<file path="config.mk">
export PLATFORM = ihp-sg13g2
export DESIGN_NAME = pgm_sched_flat
export DESIGN_NICKNAME = d
export VERILOG_FILES = /design/src/rtl/pgm_sched_if.sv /design/src/rtl/pgm_sched.sv /design/src/flat_wrapper.sv
export SDC_FILE = /design/constraint.sdc
export NUM_CORES = 1
export LEC_CHECK = 0
export ABC_AREA = 1
export BUFFER_PORTS_ARGS = -buffer_cell sg13g2_buf_2
export CAP_MARGIN = 20
export CORE_MARGIN = 30
export CORE_UTILIZATION = 58
export CTS_CLUSTER_SIZE = 7
export DETAILED_ROUTE_END_ITERATION = 8
export PLACE_DENSITY = 0.87
export SLEW_MARGIN = 10
export SYNTH_ARGS = -nofsm -noshare
export SYNTH_HDL_FRONTEND = slang
export SYNTH_SLANG_ARGS = --single-unit
</file>
<file path="constraint.sdc">
create_clock -name clk -period 15.8 [get_ports clk]
set_input_delay 3.16 -clock clk [delete_from_list [all_inputs] [get_ports clk]]
set_output_delay 3.16 -clock clk [all_outputs]
set_load 0.03 [all_outputs]
</file>
<file path="src/rtl/pgm_sched_if.sv">
// Bus bundle for the packet generator: config pulses, RAM read port, output
// packet stream and status.
interface pgm_sched_if;
    logic         cfg_start;
    logic         cfg_stop;
    logic [31:0]  cfg_pkt_num;
    logic [15:0]  cfg_gap;
    logic [6:0]   cfg_last_addr;
    logic         ram_rd_en;
    logic [6:0]   ram_raddr;
    logic [143:0] ram_rdata;
    logic [133:0] out_pgm_data;
    logic         out_pgm_data_wr;
    logic         out_pgm_valid_wr;
    logic         out_pgm_valid;
    logic         in_pgm_alf;
    logic         busy;
    logic [31:0]  sent_cnt;

    modport slave (
        input  cfg_start, cfg_stop, cfg_pkt_num, cfg_gap, cfg_last_addr,
        input  ram_rdata, in_pgm_alf,
        output ram_rd_en, ram_raddr, out_pgm_data, out_pgm_data_wr,
        output out_pgm_valid_wr, out_pgm_valid, busy, sent_cnt
    );

    modport master (
        output cfg_start, cfg_stop, cfg_pkt_num, cfg_gap, cfg_last_addr,
        output ram_rdata, in_pgm_alf,
        input  ram_rd_en, ram_raddr, out_pgm_data, out_pgm_data_wr,
        input  out_pgm_valid_wr, out_pgm_valid, busy, sent_cnt
    );
endinterface

</file>
<file path="src/rtl/pgm_sched.sv">
// Packet generator: replays a RAM-resident packet a configured number of
// times with fixed idle gaps, gated at packet starts by downstream almost-full.
module pgm_sched (
    input  logic clk,
    input  logic rst,
    pgm_sched_if.slave bus
);
    typedef enum logic [1:0] {S_IDLE, S_READ, S_GAP} state_t;

    state_t        r_state;
    logic [31:0]   r_pkt_num;
    logic [15:0]   r_gap;
    logic [6:0]    r_last;
    logic [31:0]   r_issued;
    logic          r_stop_pend;
    logic [15:0]   r_gap_cnt;
    logic [6:0]    r_addr;
    logic          r_in_pkt;
    logic          r_rd_vld;
    logic          r_rd_last;
    logic [133:0]  r_out_data;
    logic          r_out_wr;
    logic          r_out_valid;
    logic [31:0]   r_sent;

    logic          w_stop;
    logic          w_first_ok;
    logic          w_rd_en;
    logic [6:0]    w_raddr;
    logic          w_rd_last;
    logic [31:0]   w_issued_nx;
    logic          w_done;
    logic          w_unused;

    assign w_unused    = ^bus.ram_rdata[143:134];
    assign w_stop      = r_stop_pend | bus.cfg_stop;
    // A new packet may only begin when downstream has room and no stop is pending.
    assign w_first_ok  = (r_state == S_READ) && !r_in_pkt && !bus.in_pgm_alf && !w_stop;
    assign w_rd_en     = ((r_state == S_READ) && r_in_pkt) || w_first_ok;
    assign w_raddr     = (w_rd_en && r_in_pkt) ? r_addr : 7'd0;
    assign w_rd_last   = w_rd_en && (w_raddr == r_last);
    assign w_issued_nx = r_issued + 32'd1;
    assign w_done      = w_stop || ((r_pkt_num != 32'd0) && (w_issued_nx == r_pkt_num));

    always_ff @(posedge clk or posedge rst) begin
        if (rst) begin
            r_state     <= S_IDLE;
            r_pkt_num   <= '0;
            r_gap       <= '0;
            r_last      <= '0;
            r_issued    <= '0;
            r_stop_pend <= 1'b0;
            r_gap_cnt   <= '0;
            r_addr      <= '0;
            r_in_pkt    <= 1'b0;
            r_rd_vld    <= 1'b0;
            r_rd_last   <= 1'b0;
            r_out_data  <= '0;
            r_out_wr    <= 1'b0;
            r_out_valid <= 1'b0;
            r_sent      <= '0;
        end else begin
            // RAM returns data one cycle after the strobe; the output register adds the second.
            r_rd_vld    <= w_rd_en;
            r_rd_last   <= w_rd_last;
            r_out_wr    <= r_rd_vld;
            r_out_valid <= r_rd_vld & r_rd_last;
            if (r_rd_vld)
                r_out_data <= bus.ram_rdata[133:0];

            if (r_state == S_IDLE && bus.cfg_start)
                r_sent <= '0;
            else if (r_rd_vld && r_rd_last)
                r_sent <= r_sent + 32'd1;

            if (r_state != S_IDLE && bus.cfg_stop)
                r_stop_pend <= 1'b1;

            case (r_state)
                S_IDLE: begin
                    r_stop_pend <= 1'b0;
                    if (bus.cfg_start) begin
                        r_pkt_num <= bus.cfg_pkt_num;
                        r_gap     <= bus.cfg_gap;
                        r_last    <= bus.cfg_last_addr;
                        r_issued  <= '0;
                        r_in_pkt  <= 1'b0;
                        r_addr    <= '0;
                        r_state   <= S_READ;
                    end
                end
                S_READ: begin
                    if (!r_in_pkt && w_stop) begin
                        r_stop_pend <= 1'b0;
                        r_state     <= S_IDLE;
                    end else if (w_rd_en) begin
                        if (w_rd_last) begin
                            r_issued <= w_issued_nx;
                            r_in_pkt <= 1'b0;
                            r_addr   <= '0;
                            if (w_done) begin
                                r_stop_pend <= 1'b0;
                                r_state     <= S_IDLE;
                            end else if (r_gap != 16'd0) begin
                                r_gap_cnt <= r_gap;
                                r_state   <= S_GAP;
                            end
                        end else begin
                            r_in_pkt <= 1'b1;
                            r_addr   <= w_raddr + 7'd1;
                        end
                    end
                end
                S_GAP: begin
                    if (w_stop) begin
                        r_stop_pend <= 1'b0;
                        r_state     <= S_IDLE;
                    end else if (r_gap_cnt == 16'd1) begin
                        r_state <= S_READ;
                    end else begin
                        r_gap_cnt <= r_gap_cnt - 16'd1;
                    end
                end
                default: r_state <= S_IDLE;
            endcase
        end
    end

    assign bus.ram_rd_en        = w_rd_en;
    assign bus.ram_raddr        = w_raddr;
    assign bus.out_pgm_data     = r_out_data;
    assign bus.out_pgm_data_wr  = r_out_wr;
    assign bus.out_pgm_valid_wr = r_out_valid;
    assign bus.out_pgm_valid    = r_out_valid;
    assign bus.busy             = (r_state != S_IDLE);
    assign bus.sent_cnt         = r_sent;
endmodule

</file>
<file path="src/flat_wrapper.sv">
// flat-port wrapper written by rule: the top's interface ports become plain ports
module pgm_sched_flat 
  (clk, rst, bus_cfg_start, bus_cfg_stop, bus_cfg_pkt_num, bus_cfg_gap, bus_cfg_last_addr, bus_ram_rdata, bus_in_pgm_alf, bus_ram_rd_en, bus_ram_raddr, bus_out_pgm_data, bus_out_pgm_data_wr, bus_out_pgm_valid_wr, bus_out_pgm_valid, bus_busy, bus_sent_cnt);
  pgm_sched_if bus_i ();
  input  logic clk;
  input  logic rst;
  input wire logic [$bits(bus_i.cfg_start)-1:0] bus_cfg_start;
  input wire logic [$bits(bus_i.cfg_stop)-1:0] bus_cfg_stop;
  input wire logic [$bits(bus_i.cfg_pkt_num)-1:0] bus_cfg_pkt_num;
  input wire logic [$bits(bus_i.cfg_gap)-1:0] bus_cfg_gap;
  input wire logic [$bits(bus_i.cfg_last_addr)-1:0] bus_cfg_last_addr;
  input wire logic [$bits(bus_i.ram_rdata)-1:0] bus_ram_rdata;
  input wire logic [$bits(bus_i.in_pgm_alf)-1:0] bus_in_pgm_alf;
  output wire logic [$bits(bus_i.ram_rd_en)-1:0] bus_ram_rd_en;
  output wire logic [$bits(bus_i.ram_raddr)-1:0] bus_ram_raddr;
  output wire logic [$bits(bus_i.out_pgm_data)-1:0] bus_out_pgm_data;
  output wire logic [$bits(bus_i.out_pgm_data_wr)-1:0] bus_out_pgm_data_wr;
  output wire logic [$bits(bus_i.out_pgm_valid_wr)-1:0] bus_out_pgm_valid_wr;
  output wire logic [$bits(bus_i.out_pgm_valid)-1:0] bus_out_pgm_valid;
  output wire logic [$bits(bus_i.busy)-1:0] bus_busy;
  output wire logic [$bits(bus_i.sent_cnt)-1:0] bus_sent_cnt;
  assign bus_i.cfg_start = bus_cfg_start;
  assign bus_i.cfg_stop = bus_cfg_stop;
  assign bus_i.cfg_pkt_num = bus_cfg_pkt_num;
  assign bus_i.cfg_gap = bus_cfg_gap;
  assign bus_i.cfg_last_addr = bus_cfg_last_addr;
  assign bus_i.ram_rdata = bus_ram_rdata;
  assign bus_i.in_pgm_alf = bus_in_pgm_alf;
  assign bus_ram_rd_en = bus_i.ram_rd_en;
  assign bus_ram_raddr = bus_i.ram_raddr;
  assign bus_out_pgm_data = bus_i.out_pgm_data;
  assign bus_out_pgm_data_wr = bus_i.out_pgm_data_wr;
  assign bus_out_pgm_valid_wr = bus_i.out_pgm_valid_wr;
  assign bus_out_pgm_valid = bus_i.out_pgm_valid;
  assign bus_busy = bus_i.busy;
  assign bus_sent_cnt = bus_i.sent_cnt;
  pgm_sched u_core (.clk(clk), .rst(rst), .bus(bus_i));
endmodule
</file>
<file path="ihp-sg13g2_excerpts/config.mk">
# From ihp-sg13g2/config.mk (excerpt)
# A value set with ?= is a default, which the design's own settings replace.
export DONT_USE_CELLS += \
sg13g2_lgcp_1 \
sg13g2_sighold \
sg13g2_slgcp_1 \
sg13g2_dfrbp_2
export CORE_MARGIN ?= 17.5
export PLACE_DENSITY ?= 0.65
export MIN_ROUTING_LAYER    ?= Metal2
export MAX_ROUTING_LAYER    ?= Metal5
</file>
<file path="ihp-sg13g2_excerpts/tech.lef">
# From ihp-sg13g2/lef/sg13g2_tech.lef (excerpt)
LAYER Metal2
  TYPE ROUTING ;
  DIRECTION VERTICAL ;
  PITCH 0.48 ;
  WIDTH 0.20 ;
END Metal2
LAYER Metal3
  TYPE ROUTING ;
  DIRECTION HORIZONTAL ;
  PITCH 0.42 ;
  WIDTH 0.20 ;
END Metal3
LAYER Metal4
  TYPE ROUTING ;
  DIRECTION VERTICAL ;
  PITCH 0.48 ;
  WIDTH 0.20 ;
END Metal4
LAYER Metal5
  TYPE ROUTING ;
  DIRECTION HORIZONTAL ;
  PITCH 0.42 ;
  WIDTH 0.20 ;
END Metal5
# From ihp-sg13g2/lef/sg13g2_stdcell.lef (excerpt)
SITE CoreSite
  CLASS CORE ;
  SIZE 0.48 BY 3.78 ;
END CoreSite
</file>
<file path="ihp-sg13g2_excerpts/setRC.tcl">
# From ihp-sg13g2/setRC.tcl (excerpt)
# Resistance in kohm and capacitance in pF, per um of wire. Final timing uses extracted values instead.
set_layer_rc -layer Metal2 -resistance 2.53519E-03 -capacitance 1.69121E-04
set_layer_rc -layer Metal3 -resistance 1.54329E-03 -capacitance 1.82832E-04
set_layer_rc -layer Metal4 -resistance 6.31424E-04 -capacitance 1.66454E-04
set_layer_rc -layer Metal5 -resistance 6.84051E-04 -capacitance 8.57431E-05
set_wire_rc -signal -resistance 2.07259E-03 -capacitance 1.73072E-04
set_wire_rc -clock -resistance 2.48603E-03 -capacitance 1.44812E-04
</file>
<file path="ihp-sg13g2_excerpts/cells.lib">
/* Parts of the Liberty data used for synthesis and timing (excerpt, values as in the source). It
   holds, for a selection of cell families, the type with the most total area after synthesis of run
   1. Some cells of the worst setup path after synthesis of run 1 are included. Delay tables are
   given for some arcs of that path. The other tables are samples, cut to their first index points.
   Other cells, attributes and tables are omitted. */
/* ihp-sg13g2/lib/sg13g2_stdcell_typ_1p20V_25C.lib */
library (sg13g2_stdcell_typ_1p20V_25C) {
  delay_model : table_lookup;
  capacitive_load_unit (1,pf);
  leakage_power_unit : "1pW";
  time_unit : "1ns";
  voltage_unit : "1V";
  nom_temperature : 25;
  nom_voltage : 1.2;
  operating_conditions (sg13g2_stdcell_typ_1p20V_25C) {
    process : 1;
    temperature : 25;
    voltage : 1.2;
  }
  lu_table_template (TIMING_DELAY_7x7ds1) {
    variable_1 : input_net_transition;
    variable_2 : total_output_net_capacitance;
  }
  power_lut_template (passive_POWER_7x1ds1) {
    variable_1 : input_transition_time;
  }
  cell (sg13g2_dfrbpq_1) {
    area : 48.9888;
    cell_leakage_power : 510.516;
    pin (Q) {
      direction : "output";
      function : "IQ";
      max_capacitance : 0.3;
    }
    pin (CLK) {
      direction : "input";
      capacitance : 0.00276968;
      internal_power () {
        rise_power (passive_POWER_7x1ds1) {
          index_1 ("0.0186, 0.0966, 0.174");
          values ( \
            "0.0110468, 0.0106605, 0.0106869" \
          );
        }
      }
    }
    pin (D) {
      direction : "input";
      capacitance : 0.00141962;
    }
    pin (RESET_B) {
      direction : "input";
      capacitance : 0.00508666;
    }
    ff (IQ,IQN) {
      clear : "RESET_B'";
      clocked_on : "CLK";
      next_state : "D";
    }
  }
  cell (sg13g2_mux2_1) {
    area : 18.144;
    cell_leakage_power : 246.339;
    pin (X) {
      direction : "output";
      function : "(!S*A0)+(S*A1)";
      max_capacitance : 0.3;
    }
    pin (A0) {
      direction : "input";
      capacitance : 0.00278055;
    }
    pin (A1) {
      direction : "input";
      capacitance : 0.00288461;
    }
    pin (S) {
      direction : "input";
      capacitance : 0.00505031;
    }
  }
  cell (sg13g2_nand2_1) {
    area : 7.2576;
    cell_leakage_power : 81.2456;
    pin (Y) {
      direction : "output";
      function : "!(A*B)";
      max_capacitance : 0.3;
    }
    pin (A) {
      direction : "input";
      capacitance : 0.00288593;
    }
    pin (B) {
      direction : "input";
      capacitance : 0.00297812;
    }
  }
  cell (sg13g2_nor2_1) {
    area : 7.2576;
    cell_leakage_power : 82.9235;
    pin (Y) {
      direction : "output";
      function : "!(A+B)";
      max_capacitance : 0.3;
    }
    pin (A) {
      direction : "input";
      capacitance : 0.00304068;
    }
    pin (B) {
      direction : "input";
      capacitance : 0.00291906;
    }
  }
  cell (sg13g2_nor2_2) {
    area : 10.8864;
    pin (Y) {
      direction : "output";
      function : "!(A+B)";
      max_capacitance : 0.3;
      timing () {
        related_pin : "B";
        timing_sense : negative_unate;
        timing_type : combinational;
        cell_rise (TIMING_DELAY_7x7ds1) {
          index_1 ("0.0186, 0.0966, 0.174, 0.3294, 0.6408, 1.263, 2.5074");
          index_2 ("0.001, 0.0234, 0.039, 0.0648, 0.108, 0.18, 0.3");
          values ( \
            "0.0310609, 0.0993172, 0.144975, 0.219761, 0.344584, 0.552478, 0.899323", \
            "0.0515849, 0.133242, 0.179925, 0.255235, 0.380412, 0.588677, 0.935714", \
            "0.062146, 0.161613, 0.212425, 0.289809, 0.415365, 0.623506, 0.970105", \
            "0.0767924, 0.204997, 0.266687, 0.354271, 0.486423, 0.696637, 1.04305", \
            "0.0960221, 0.26652, 0.346924, 0.456857, 0.612191, 0.839146, 1.19266", \
            "0.121341, 0.34647, 0.454533, 0.599503, 0.797765, 1.07213, 1.46405", \
            "0.153764, 0.45101, 0.594452, 0.790402, 1.05603, 1.41106, 1.90204" \
          );
        }
      }
    }
    pin (A) {
      direction : "input";
      capacitance : 0.00580332;
    }
    pin (B) {
      direction : "input";
      capacitance : 0.00560432;
    }
  }
  cell (sg13g2_o21ai_1) {
    area : 9.072;
    cell_leakage_power : 126.64;
    pin (Y) {
      direction : "output";
      function : "!((A1+A2)*B1)";
      max_capacitance : 0.3;
      timing () {
        related_pin : "A2";
        timing_sense : negative_unate;
        timing_type : combinational;
        cell_fall (TIMING_DELAY_7x7ds1) {
          index_1 ("0.0186, 0.0966, 0.174, 0.3294, 0.6408, 1.263, 2.5074");
          index_2 ("0.001, 0.0234, 0.039, 0.0648, 0.108, 0.18, 0.3");
          values ( \
            "0.0393224, 0.133673, 0.19786, 0.304057, 0.481726, 0.777599, 1.27088", \
            "0.0625656, 0.168741, 0.233757, 0.340186, 0.518086, 0.81456, 1.30742", \
            "0.0752713, 0.197652, 0.26575, 0.373535, 0.551716, 0.848064, 1.34173", \
            "0.0903018, 0.244209, 0.320506, 0.435625, 0.617644, 0.914489, 1.40805", \
            "0.105905, 0.314431, 0.408094, 0.540585, 0.739224, 1.04678, 1.54334", \
            "0.119384, 0.412472, 0.536391, 0.703169, 0.938571, 1.28172, 1.80436", \
            "0.127418, 0.532428, 0.707497, 0.935265, 1.23622, 1.65535, 2.25106" \
          );
        }
      }
    }
    pin (A1) {
      direction : "input";
      capacitance : 0.00337155;
    }
    pin (A2) {
      direction : "input";
      capacitance : 0.0033406;
    }
    pin (B1) {
      direction : "input";
      capacitance : 0.00320963;
    }
  }
}
</file>
---- After elaboration in Yosys (flattened, before gate mapping) ----
Index checks and enable logic that the tools add are counted.
word-level totals
  bits in registers ....................... 284
  latch bits .............................. 0
  RAM bits ................................ 0
  ROM bits ................................ 0
  output and inout bits ................... 178
  word-level logic and storage cells ...... 108
  memories kept ........................... 0
cells by class
  add/sub/neg operators ................... 4
  $mul .................................... 0
  divide/modulo/power cells ............... 0
  magnitude comparators ................... 0
  eq/ne operators ......................... 17
  shift operators ......................... 0
  mux-type cells .......................... 42
  bitwise logic cells ..................... 2
  reductions and logical operators ........ 28
operators by type and width
  kind                                                                  number
  32-bit 2-to-1 mux                                                     6
  16-bit 2-to-1 mux                                                     7
  32-bit by 1-bit adder with 32-bit output, second input constant       2
  32-bit case mux with 2 select lines                                   1
  7-bit 2-to-1 mux                                                      5
  32-bit == test                                                        1
  16-bit case mux with 2 select lines                                   1
  32-bit nonzero test                                                   1
  16-bit by 1-bit == test with 1-bit output, second input constant      1
  2-bit 2-to-1 mux                                                      8
  16-bit nonzero test                                                   1
  16-bit by 1-bit subtractor with 16-bit output, second input constant  1
  7-bit case mux with 2 select lines                                    1
  2-bit != test, second input constant                                  6
  1-bit logical AND                                                     11
  1-bit 2-to-1 mux                                                      10
  5-bit AND reduction                                                   2
  8-bit AND reduction                                                   1
  2-bit nonzero test                                                    4
  7-bit by 1-bit adder with 7-bit output, second input constant         1
  7-bit == test                                                         1
  3-bit by 2-bit != test with 1-bit output, second input constant       2
  2-bit case mux with 3 select lines                                    1
  2-bit by 1-bit != test with 1-bit output, second input constant       2
  other kinds (13)                                                      16

---- Logic depth before layout (Yosys ltp) ----
Gate-level depths: netlist of run 1.
  depth in word-level cells ............... 13
  mapped depth ............................ 31
  depth with buffers taken out ............ 28

---- Least setup slack after synthesis of run 1 ----
No wires, ideal clock.
  path type ............................... in2out
  from .................................... in bus_cfg_stop
  to ...................................... out bus_ram_rd_en
  data arrival time ....................... 3623 ps
  data required time ...................... 12640 ps
  path slack .............................. 9017 ps
  stages on the path ...................... 3
  buffers on the path ..................... 0
  path through ............................ nor2_2 > o21ai_1 > a21oi_1
on the way
  longest elaborated chain between the ends .. 4
ends and longest elaborated chain
  item               line                RTL
  from (decl)        flat_wrapper.sv:8   input wire logic [$bits(bus_i.cfg_stop)-1:0] bus_cfg_stop;
  1-bit OR           pgm_sched.sv:36     assign w_stop = r_stop_pend | bus.cfg_stop;
  1-bit logical NOT  pgm_sched.sv:38     assign w_first_ok = (r_state == S_READ) && !r_in_pkt && !bus.in_pgm_alf && !w_stop;
  1-bit logical AND  pgm_sched.sv:38
  1-bit logical OR   pgm_sched.sv:39     assign w_rd_en = ((r_state == S_READ) && r_in_pkt) || w_first_ok;
  to (decl)          flat_wrapper.sv:14  output wire logic [$bits(bus_i.ram_rd_en)-1:0] bus_ram_rd_en;
No other way between the ends.

---- Worst setup path in the final report of run 1 ----
Same ends and word-level chain as after synthesis.

---- Cells and area after synthesis of run 1, for the excerpt's cell types ----
cells by type
  cell              number  area (um^2)
  dfrbpq_1          284     13912.8
  mux2_1            146     2649.0
  nand2_1           220     1596.7
  o21ai_1           106     961.6
  nor2_1            107     776.6
  nor2_2            2       21.8
  other types (25)  460     4009.6
  all cells         1325    23928.1

---- Slew, load and delay along the worst setup path after synthesis of run 1 ----
No wires, ideal clock.
launch
  path type ............................... in2out
  input arrival ........................... 3.1600 ns
arcs
  cell     pins   edges       input slew (ns)  output load (pF)  arc delay (ns)  arrival at the output (ns)
  nor2_2   B->Y   fall->rise  0.0000           0.0158            0.0691          3.2291
  o21ai_1  A2->Y  rise->fall  0.0833           0.0056            0.0801          3.3092
  a21oi_1  B1->Y  fall->rise  0.0544           0.0439            0.3133          3.6225
end of the path
  data arrival time ....................... 3.6225 ns
  data required time ...................... 12.6400 ns
  path slack .............................. 9.0175 ns

==> impl_metrics.py, run 1 <==
metrics = {
    "synthesis": {
        "synth_nets": 1529,
        "seq_area_frac_synth": 0.5814,
        "synth_top_area_cell": "dfrbpq_1",
        "synthTopCellsByArea": "dfrbpq_1, mux2_1, nand2_1, o21ai_1, nor2_1",
        "ys.flop_type": "dfrbpq_1",
        "synth_commonest_cells": "dfrbpq_1, nand2_1, mux2_1",
        "synthMostInstantiatedCell": "dfrbpq_1",
        "yosys_warnings": 1,
        "ys_seq_elements": 284,
        "syn_inst": 1325,
        "synth.avg_cell_area_um2": 18.06,
        "synth.distinct_cells": 31,
        "synth_area_um2": 23930,
        "yosysTopAreaCellShare": 0.5814,
    },
    "clock_tree": {
        "clkSlewWorstSetupHoldPaths_ns": 0.02,
        "hold_buffers": 0,
        "postCtsSetupBuffers": 0,
        "root_buffer": "buf_8",
        "insertion_delay_ns": 0.32,
        "htree_levels": 3,
        "cts_tree": "built",
        "cts_resized": 0,
        "clk_path_buf_depth": 3,
        "clock-sinks": 284,
        "cts_buffers": 50,
    },
    "place": {
        "io_buffers": 371,
        "placed_cells_incl_taps": 1745,
        "hpwl_um": 47540,
        "preCtsSetupSlack_ns": 8.759,
        "gp_congestion": 0.6638,
    },
    "die": {
        "tapcell.inserted": 0,
        "die_w_um": 263.1,
        "die_h_um": 263.1,
        "initial_core_util": 0.5896,
        "core_area_um2": 40580,
        "rows": 53,
        "io-pin-count": 382,
        "dieArea_um2": 69230,
    },
    "setup_path": {
        "cp_top_family": "compound AO/OA/AOI/OAI gates",
        "slowest_delay_ns": 0.24,
        "cp_slowest_cell": "a21oi_1",
        "worst-setup-path-type": "in2out",
        "startpoint_type": "primary input",
        "worstPathRequired_ns": 12.64,
        "crit_fanout": 6,
        "cp-end-kind": "output port",
        "crit_top_cell": "buf_2",
        "crit_arrival_ns": 3.87,
        "worstPathCellList": "buf_2, nor2_2, o21ai_1, a21oi_1, buf_2",
        "critPathBufInv": 2,
    },
    "sta": {
        "hold_ws_ns": 0.2868,
        "fmax_mhz": 142.2,
        "setup_ws_ns": 8.767,
        "finClkSkew_ns": 0.008392,
        "hold_viol_final": 0,
        "drv_slew": 0,
        "fin_tns_setup_ns": 0,
        "worstMarginPinSlew_ns": 0.3423,
        "rsz0062_at_grt": "no",
        "fin_crit_sh": 0.4451,
        "drv_fanout": 0,
        "max_slew_margin": 0.8635,
        "setup_violations": 0,
        "period_needed_ns": 7.033,
    },
    "drt": {
        "drt-pass1-iter-count": 5,
        "vias": 11280,
        "drtIter0Drc": 673,
        "wl_per_cell_um": 34.78,
        "route.metal4.wl_um": 1987,
        "ant_nets": 0,
        "wl_metal3_um": 29050,
        "wirelength_um": 62720,
        "drc_errors": 0,
        "vias_per_cell": 6.255,
        "wl_metal2_um": 31650,
    },
    "global_route": {
        "grt_pass1_wl_um": 90300,
        "globalRouteOverflowTotal": 0,
        "grtUsageTotal": 0.1147,
        "grt_max_degree": 9,
        "grt_pass1_vias": 11210,
        "grt_antenna_before_repair": 0,
    },
    "outcome": {
        "status": "completed",
    },
    "cells_and_area": {
        "num_antenna_cells": 0,
        "finish.utilization": 0.7387,
        "area_growth_pct": 25.27,
        "fillers": 1604,
        "fin_nets": 2001,
        "fin_cells": 1803,
        "layout-drive-gt1-share": 0.2612,
    },
    "pwr": {
        "p_leak_nw": 921.5,
        "peakVddDrop_mv": 1.666,
        "power_density_nw_per_um2": 100.3,
    },
    "run": {
        "cap_violations": 0,
    },
    "worst_hold_path": {
        "hp-class": "reg2reg",
    },
}
cell families after synthesis:
logic type                count (synthesis)  share of synthesized area
buffers and inverters                   188                    0.05043
muxes                                   146                     0.1107
xor gates and xnor gates                 22                    0.01335
and+or+nand+nor                         554                     0.1940
DFF                                     284                     0.5814
AOI/OAI and AO/OA                       131                    0.05011
stage by stage:
stage          cell area (um2)  power [mW]
5_1_grt                  29980       3.102
4_1_cts                  29980       2.994
2_1_floorplan            23930       1.970
3_3_place_gp             27560       2.218
6_report                 29980       3.007
3_5_place_dp             27560       2.254
flip-flops by register name, summed over array words and instances (netlist names), 2 cells and up:
name / flops
u_core.r_addr: 7
u_core.r_gap: 16
u_core.bus.out_pgm_data: 134
u_core.r_last: 7
u_core.r_issued: 32
u_core.r_state: 2
u_core.bus.sent_cnt: 32
u_core.r_pkt_num: 32
u_core.r_gap_cnt: 16
worst paths after layout:
path	from	endpoint	slack (ns)	depth (start not counted)
max	bus_cfg_stop	bus_ram_rd_en	8.77	5
min	u_core.r_issued[18]	u_core.r_issued[18]	0.29	2
max reg2reg	u_core.r_issued[0]	u_core.r_gap_cnt[13]	12.01	22
min reg2reg	u_core.r_issued[18]	u_core.r_issued[18]	0.29	2
max in group asynchronous	rst	u_core.bus.out_pgm_data[33]	11.33	7
min in group asynchronous	rst	u_core.bus.out_pgm_data[78]	3.18	2
worst reg2reg max path: stages (launching register included):
cell and delay [ns]:
dfrbpq_1 0.26, nand2_2 0.11, nor3_2 0.12, nand4_1 0.21, nor3_2 0.16, nand4_1 0.33, nor3_2 0.19, nand4_1 0.24
nor3_2 0.17, nand4_1 0.30, nor3_2 0.21, nand4_1 0.26, nand2_2 0.08, nand3_1 0.12, nand2_2 0.06, nor3_2 0.04
nand2_2 0.04, nand3_1 0.12, nand2_2 0.15, buf_1 0.20, buf_1 0.19, nand2_2 0.08, nand2_2 0.03
power breakdown:
group | switching, mW | internal, mW | total [mW]
clock network | 0.231 | 0.485 | 0.716
logic | 0.518 | 0.332 | 0.850
registers | 0.103 | 1.34 | 1.44
cells in the final DEF, fill, tap and decap left out, drive strengths merged, types with 20 or more instances in the layout:
cell and count:
dfrbpq 284, nor3 55, mux2 146, buf 531, o21ai 106, nand3 65
nor2 109, inv 135, nand4 23, nand2b 20, nand2 250
area by class of cell:
type	instances	area [um2]	share of cell area
Inverter	135	734.8	0.02451
Sequential cell	284	13910	0.4641
Clock buffer	58	2413	0.08050
Timing Repair Buffer	473	4106	0.1370
Multi-Input combinational cell	853	8809	0.2939
metal layers:
layer / track usage / part of all wire / vias up
Metal4: 0.002614 / 0.032 / 8
Metal3: 0.1869 / 0.46 / 322
Metal5: 0 / 0.00056 / -
Metal1: - / - / 5548
Metal2: 0.2784 / 0.50 / 5399
No activity file was read; power rests on OpenSTA's default activity.
==> inputs of run 2 (changes only) <==
--- a/config.mk
+++ b/config.mk
@@ -5,14 +5,14 @@
 export SDC_FILE = /design/constraint.sdc
 export NUM_CORES = 1
 export LEC_CHECK = 0
-export ABC_AREA = 1
+export ABC_AREA = 0
 export BUFFER_PORTS_ARGS = -buffer_cell sg13g2_buf_2
 export CAP_MARGIN = 20
 export CORE_MARGIN = 30
-export CORE_UTILIZATION = 58
+export CORE_UTILIZATION = 54
 export CTS_CLUSTER_SIZE = 7
 export DETAILED_ROUTE_END_ITERATION = 8
-export PLACE_DENSITY = 0.87
+export PLACE_DENSITY = 0.81
 export SLEW_MARGIN = 10
 export SYNTH_ARGS = -nofsm -noshare
 export SYNTH_HDL_FRONTEND = slang
==> constraint.sdc (replaced) <==
create_clock -name clk -period 6.83 [get_ports clk]
set_input_delay 1.366 -clock clk [delete_from_list [all_inputs] [get_ports clk]]
set_output_delay 1.366 -clock clk [all_outputs]
set_load 0.03 [all_outputs]
==> run 2 against run 1 <==
  * Cell area increased by 2.6%
  * Global-route usage decreased by 1.2 points
  * Largest cell class unchanged
  * Wire length decreased by 1.4%
  * Register-to-register slack got worse by 8.1 ns
  * Sequential power increased by 130%
  * Critical endpoint unchanged
  * Combinational power increased by 120%
==> impl_metrics.py, run 2 <==
metrics = {
    "setup_path": {
        "worstPathCellList": "buf_2, nor3_1, o21ai_1, inv_1, buf_2",
        "startpoint_type": "primary input",
        "cp_top_family": "buffers and inverters",
        "worstPathRequired_ns": 5.46,
        "cp-end-kind": "output port",
        "crit_cells": 5,
        "reg2reg_from": "u_core.r_issued[6]",
        "rrSetupSlack_ns": 3.95,
        "slowest_delay_ns": 0.13,
        "crit_arrival_ns": 1.88,
        "endpoint": "bus_ram_rd_en",
        "crit_top_cell": "buf_2",
        "critPathBufInv": 3,
        "cp_slowest_cell": "buf_2",
        "crit_fanout": 3,
        "r2r_cells": 11,
        "worst-setup-path-type": "in2out",
        "r2r_end": "u_core.r_gap_cnt[12]",
        "crit_path_start": "bus_cfg_stop",
    },
    "die": {
        "io-pin-count": 382,
        "die_w_um": 275.6,
        "dieArea_um2": 75980,
        "core_area_um2": 45520,
        "initial_core_util": 0.5517,
        "die_h_um": 275.6,
        "tapcell.inserted": 0,
        "rows": 56,
    },
    "synthesis": {
        "synth_simple_gate_area_frac": 0.1455,
        "synth_compound_area_frac": 0.07758,
        "synth.avg_cell_area_um2": 19.85,
        "seq_area_frac_synth": 0.5541,
        "synth_nets": 1469,
        "syn_inst": 1265,
        "synth_comb_area_leader": "simple AND/OR/NAND/NOR gates",
        "synth_top_area_cell": "dfrbpq_1",
        "synthMuxAreaShare": 0.1373,
        "synth_commonest_cells": "dfrbpq_1, mux2_1, o21ai_1",
        "synthMostInstantiatedCell": "dfrbpq_1",
        "synth-xor-area-share": 0.03873,
        "synth.distinct_cells": 33,
        "ys.flop_type": "dfrbpq_1",
        "synth_area_um2": 25110,
        "yosysTopAreaCellShare": 0.5541,
        "synthTopCellsByArea": "dfrbpq_1, mux2_1, o21ai_1, nor2_1, xor2_1",
        "ys_seq_elements": 284,
        "yosys_warnings": 1,
    },
    "drt": {
        "drc_errors": 0,
        "drtIter0Drc": 572,
        "routed.top_layer": "Metal4",
        "vias": 11260,
        "vias_per_cell": 6.572,
        "route.metal4.wl_um": 1858,
        "wirelength_um": 61830,
        "wl_metal3_um": 30730,
        "ant_nets": 0,
        "drt-pass1-iter-count": 5,
        "wl_metal2_um": 29240,
        "wl_per_cell_um": 36.10,
    },
    "cells_and_area": {
        "layout_common_cells": "buf_2, dfrbpq_1, mux2_1",
        "multi_input_area_um2": 10020,
        "final_common_cell": "buf_2",
        "largest_reg_flops": 134,
        "num_antenna_cells": 0,
        "fin_nets": 1911,
        "fillers": 2002,
        "finish.utilization": 0.6755,
        "layout-drive-gt1-share": 0.2545,
        "register_area_um2": 13910,
        "area_growth_pct": 22.45,
    },
    "sta": {
        "rsz0062_at_grt": "no",
        "drv_slew": 0,
        "hold_viol_final": 0,
        "fmax_mhz": 307.6,
        "setup_violations": 0,
        "period_needed_ns": 3.250,
        "finClkSkew_ns": 0.005928,
        "drv_fanout": 0,
        "max_slew_margin": 0.7960,
        "fin_crit_sh": 0.4759,
        "hold_ws_ns": 0.3103,
        "fin_tns_setup_ns": 0,
        "worstMarginPinSlew_ns": 0.5115,
    },
    "worst_hold_path": {
        "hp-class": "reg2reg",
        "hp-start": "u_core.bus.sent_cnt[20]",
    },
    "outcome": {
        "status": "completed",
    },
    "place": {
        "gp_congestion": 0.6521,
        "io_buffers": 371,
        "hpwl_um": 47800,
    },
    "global_route": {
        "grt_pass1_vias": 11440,
        "grt_antenna_before_repair": 0,
        "grt_pass1_wl_um": 90360,
        "grtUsageTotal": 0.1025,
        "globalRouteOverflowTotal": 0,
        "grt_max_degree": 9,
    },
    "clock_tree": {
        "clock-sinks": 284,
        "htree_levels": 3,
        "hold_buffers": 0,
        "clk_path_buf_depth": 3,
        "clkSlewWorstSetupHoldPaths_ns": 0.02,
        "insertion_delay_ns": 0.31,
        "postCtsSetupBuffers": 0,
        "root_buffer": "buf_8",
        "cts_tree": "built",
        "cts_buffers": 50,
        "cts_resized": 0,
    },
    "run": {
        "cap_violations": 0,
    },
    "pwr": {
        "peakVddDrop_mv": 5.309,
        "p_leak_nw": 1169,
        "power_density_nw_per_um2": 223.9,
        "finalPower_mw": 6.883,
    },
}
-- run 2: cell count changes after synthesis, sizes merged, moves of 17 or more --
cell and delta:
nand2 -176, inv -110, buf +52, mux2 +44, nor3 -40, xor2 +37, nor2 -26, a21oi +24
nor4 +23, a21o +20, and2 +20, nand3 -17
-- run 2: worst min-delay path by stage --
stage / end / slack, ns / depth (start not counted)
finish: u_core.bus.sent_cnt[20] / 0.31 / 2
global route: u_core.bus.out_pgm_data[118] / 0.32 / 1
CTS: u_core.bus.sent_cnt[20] / 0.31 / 2
detailed placement: u_core.bus.sent_cnt[20] / 0.31 / 2
global placement: u_core.bus.sent_cnt[20] / 0.29 / 2
floorplan: u_core.bus.out_pgm_data_wr / 0.19 / 0
-- run 2: logic make-up after synthesis --
kind of cell              Yosys count
and+or+nand+nor                   395
AOI/OAI and AO/OA                 199
buffers and inverters             130
xor gates and xnor gates           67
muxes                             190
DFF                               284
-- run 2: final cells by class --
| type | instances | area share |
|---|---|---|
| inverters | 25 | 0.004426 |
| repair buffers | 495 | 0.1387 |
| flip-flops and latches | 284 | 0.4525 |
| clock buffers | 58 | 0.07848 |
| multi-input cells | 851 | 0.3259 |
-- run 2: stage by stage --
| stage | instances | setup WS, ns | cell area, um2 |
|---|---|---|---|
| 3_5_place_dp | 1655 | 3.580 | 28340 |
| 3_3_place_gp | 1655 | 3.598 | 28340 |
| 5_1_grt | 1713 | 3.545 | 30750 |
| 4_1_cts | 1713 | 3.581 | 30750 |
| 2_1_floorplan | 1265 | 0.4637 | 25110 |
| 6_report | 1713 | 3.580 | 30750 |
-- run 2: tightest hold or removal path: stages, from the launching register on --
cell and delay, ns:
dfrbpq_1 0.19, a21oi_1 0.05, nor3_1 0.04
-- run 2: metal layers --
metal   vias up  track usage
Metal2     5397       0.2301
Metal5        -            0
Metal3      295       0.1804
Metal1     5565            -
Metal4        0     0.004317
-- run 2: where the power goes --
part,switching (mW),total [mW],internal [mW]
combinational,1.03,1.86,0.826
sequential,0.286,3.38,3.09
clock,0.523,1.64,1.12
total,1.84,6.88,5.04
==> inputs of run 3 (changes only) <==
==> constraint.sdc (replaced) <==
create_clock -name clk -period 3 [get_ports clk]
set_input_delay 0.6 -clock clk [delete_from_list [all_inputs] [get_ports clk]]
set_output_delay 0.6 -clock clk [all_outputs]
set_load 0.03 [all_outputs]
==> run 3 against run 2 <==
  * Register-to-register slack lost 3.5 ns
  * Clock power up 130%
  * Global-route usage fell by 0.14 points
  * Combinational power up 130%
  * Hold slack got worse by 0.015 ns
  * Clock skew up 0.00092 ns
  * Die area is the same
  * Cell area grew 0.21%
  * Count of clock-buffer cells in the layout unchanged
  * Non-clock buffer count increased by 8
  * Sequential share of layout area decreased by 0.096 points
==> impl_metrics.py, run 3 (synthesis gave the netlist of run 2 again) <==
metrics = {
    "clock_tree": {
        "clkSlewWorstSetupHoldPaths_ns": 0.02,
        "hold_buffers": 0,
        "cts_buffers": 50,
        "root_buffer": "buf_8",
        "htree_levels": 3,
        "cts_tree": "built",
        "clk_path_buf_depth": 3,
        "insertion_delay_ns": 0.31,
        "postCtsSetupBuffers": 0,
        "clock-sinks": 284,
        "cts_resized": 0,
    },
    "sta": {
        "rsz0062_at_grt": "no",
        "fin_crit_sh": 0.8637,
        "max_slew_margin": 0.7963,
        "worstMarginPinSlew_ns": 0.5107,
        "setup_ws_ns": 0.4088,
        "finClkSkew_ns": 0.006852,
        "fmax_mhz": 385.9,
        "drv_slew": 0,
        "period_needed_ns": 2.591,
        "hold_viol_final": 0,
        "fin_tns_setup_ns": 0,
        "drv_fanout": 0,
        "setup_violations": 0,
    },
    "cells_and_area": {
        "layout-drive-gt1-share": 0.2545,
        "fillers": 1991,
        "multi_input_area_um2": 10020,
        "num_antenna_cells": 0,
        "fin_nets": 1919,
        "final_common_cell": "buf_2",
        "register_area_um2": 13910,
        "largest_reg_flops": 134,
        "layout_common_cells": "buf_2, dfrbpq_1, mux2_1",
        "area_growth_pct": 22.71,
    },
    "setup_path": {
        "crit_fanout": 8,
        "r2r_end": "u_core.r_gap_cnt[0]",
        "worstPathCellList": "nand4_1, buf_1, buf_1, nor4_2, buf_1, nand4_1, nand3_1, and4_1, nand4_1, buf_1, buf_1, a221oi_1, a21o_1",
        "startpoint_type": "register",
        "worst-setup-path-type": "reg2reg",
        "cp-end-kind": "register",
        "rrSetupSlack_ns": 0.41,
        "cp_slowest_cell": "nand4_1",
        "crit_top_cell": "buf_1",
        "worstPathRequired_ns": 3.20,
        "slowest_delay_ns": 0.41,
        "critPathBufInv": 5,
        "reg2reg_from": "u_core.r_issued[2]",
        "crit_arrival_ns": 2.79,
        "cp_top_family": "simple AND/OR/NAND/NOR gates",
        "r2r_cells": 13,
    },
    "drt": {
        "vias_per_cell": 6.550,
        "drtIter0Drc": 681,
        "ant_nets": 0,
        "vias": 11270,
        "wl_per_cell_um": 35.50,
        "wirelength_um": 61100,
        "drt-pass1-iter-count": 5,
        "drc_errors": 0,
    },
    "pwr": {
        "p_sw_mw": 4.168,
        "p_clk_frac": 0.239,
        "switching_share": 0.2664,
        "p_leak_nw": 1169,
        "p_comb_frac": 0.268,
        "pwr-share-seq": 0.492,
        "power.internal_mw": 11.48,
        "peakVddDrop_mv": 5.307,
        "power_density_nw_per_um2": 507.8,
    },
    "die": {
        "io-pin-count": 382,
        "core_area_um2": 45520,
        "dieArea_um2": 75980,
        "initial_core_util": 0.5517,
        "rows": 56,
        "die_h_um": 275.6,
        "die_w_um": 275.6,
        "tapcell.inserted": 0,
    },
    "global_route": {
        "grt_pass1_vias": 11550,
        "grt_max_degree": 9,
        "grtUsageTotal": 0.1011,
        "grt_antenna_before_repair": 0,
        "globalRouteOverflowTotal": 0,
        "grt_pass1_wl_um": 89090,
    },
    "worst_hold_path": {
        "hp-start": "u_core.bus.sent_cnt[12]",
        "min_to": "u_core.bus.sent_cnt[12]",
        "hp-class": "reg2reg",
        "hold_depth": 2,
    },
    "outcome": {
        "status": "completed",
    },
    "place": {
        "hpwl_um": 47820,
        "io_buffers": 371,
        "gp_congestion": 0.6483,
        "preCtsSetupSlack_ns": 0.4658,
    },
    "run": {
        "cap_violations": 0,
    },
}
run 3: cell count changes in the layout (fill, tap and decap cells not counted), sizes merged:
cell	before	now
buf	553	561
run 3: worst min-delay path, stage by stage, from the launching register on:
cell and delay (ns):
dfrbpq_1 0.18, a21oi_1 0.05, nor3_1 0.03
run 3: worst max-delay path by stage:
stage                                 endpoint               start  slack (ns)  cells after the start
floorplan           u_core.bus.out_pgm_data[0]                 rst        0.95                      1
global placement           u_core.r_gap_cnt[0]  u_core.r_issued[2]        0.52                     13
detailed placement         u_core.r_gap_cnt[0]  u_core.r_issued[2]        0.47                     13
CTS                        u_core.r_gap_cnt[0]  u_core.r_issued[2]        0.44                     13
global route               u_core.r_gap_cnt[0]  u_core.r_issued[2]        0.22                     13
finish                     u_core.r_gap_cnt[0]  u_core.r_issued[2]        0.41                     13
run 3: stage by stage:
step | total power [mW] | instances | util | instance area [um2] | hold slack [ns]
2_1_floorplan | 10.31 | 1265 | - | 25120 | 0.1911
3_3_place_gp | 11.73 | 1663 | 0.6239 | 28400 | 0.2821
3_5_place_dp | 11.84 | 1663 | 0.6239 | 28400 | 0.2905
4_1_cts | 15.66 | 1721 | 0.6769 | 30810 | 0.2960
5_1_grt | 16.16 | 1721 | 0.6769 | 30810 | 0.3174
6_report | 15.65 | 1721 | 0.6769 | 30810 | 0.2955
run 3: power groups by stage:
stage | combinational (mW) | sequential [mW] | clock (mW)
2_1_floorplan | 1.96 | 8.35 | 0
3_3_place_gp | 4.08 | 7.65 | 0
3_5_place_dp | 4.13 | 7.71 | 0
4_1_cts | 4.20 | 7.70 | 3.76
5_1_grt | 4.45 | 7.82 | 3.90
6_report | 4.20 | 7.70 | 3.75
run 3: per-layer routing:
metal,share of wire,track usage,up-vias,wire [um]
Metal5,0.00054,0,-,33
Metal4,0.026,0.001402,4,1600
Metal2,0.48,0.2317,5364,29420
Metal1,-,-,5590,-
Metal3,0.49,0.1765,314,30040
run 3: layout make-up:
class,instances,share of cell area
Multi-Input combinational cell,851,0.3252
Timing Repair Buffer,503,0.1404
Clock buffer,58,0.07831
Sequential cell,284,0.4515
Inverter,25,0.004593
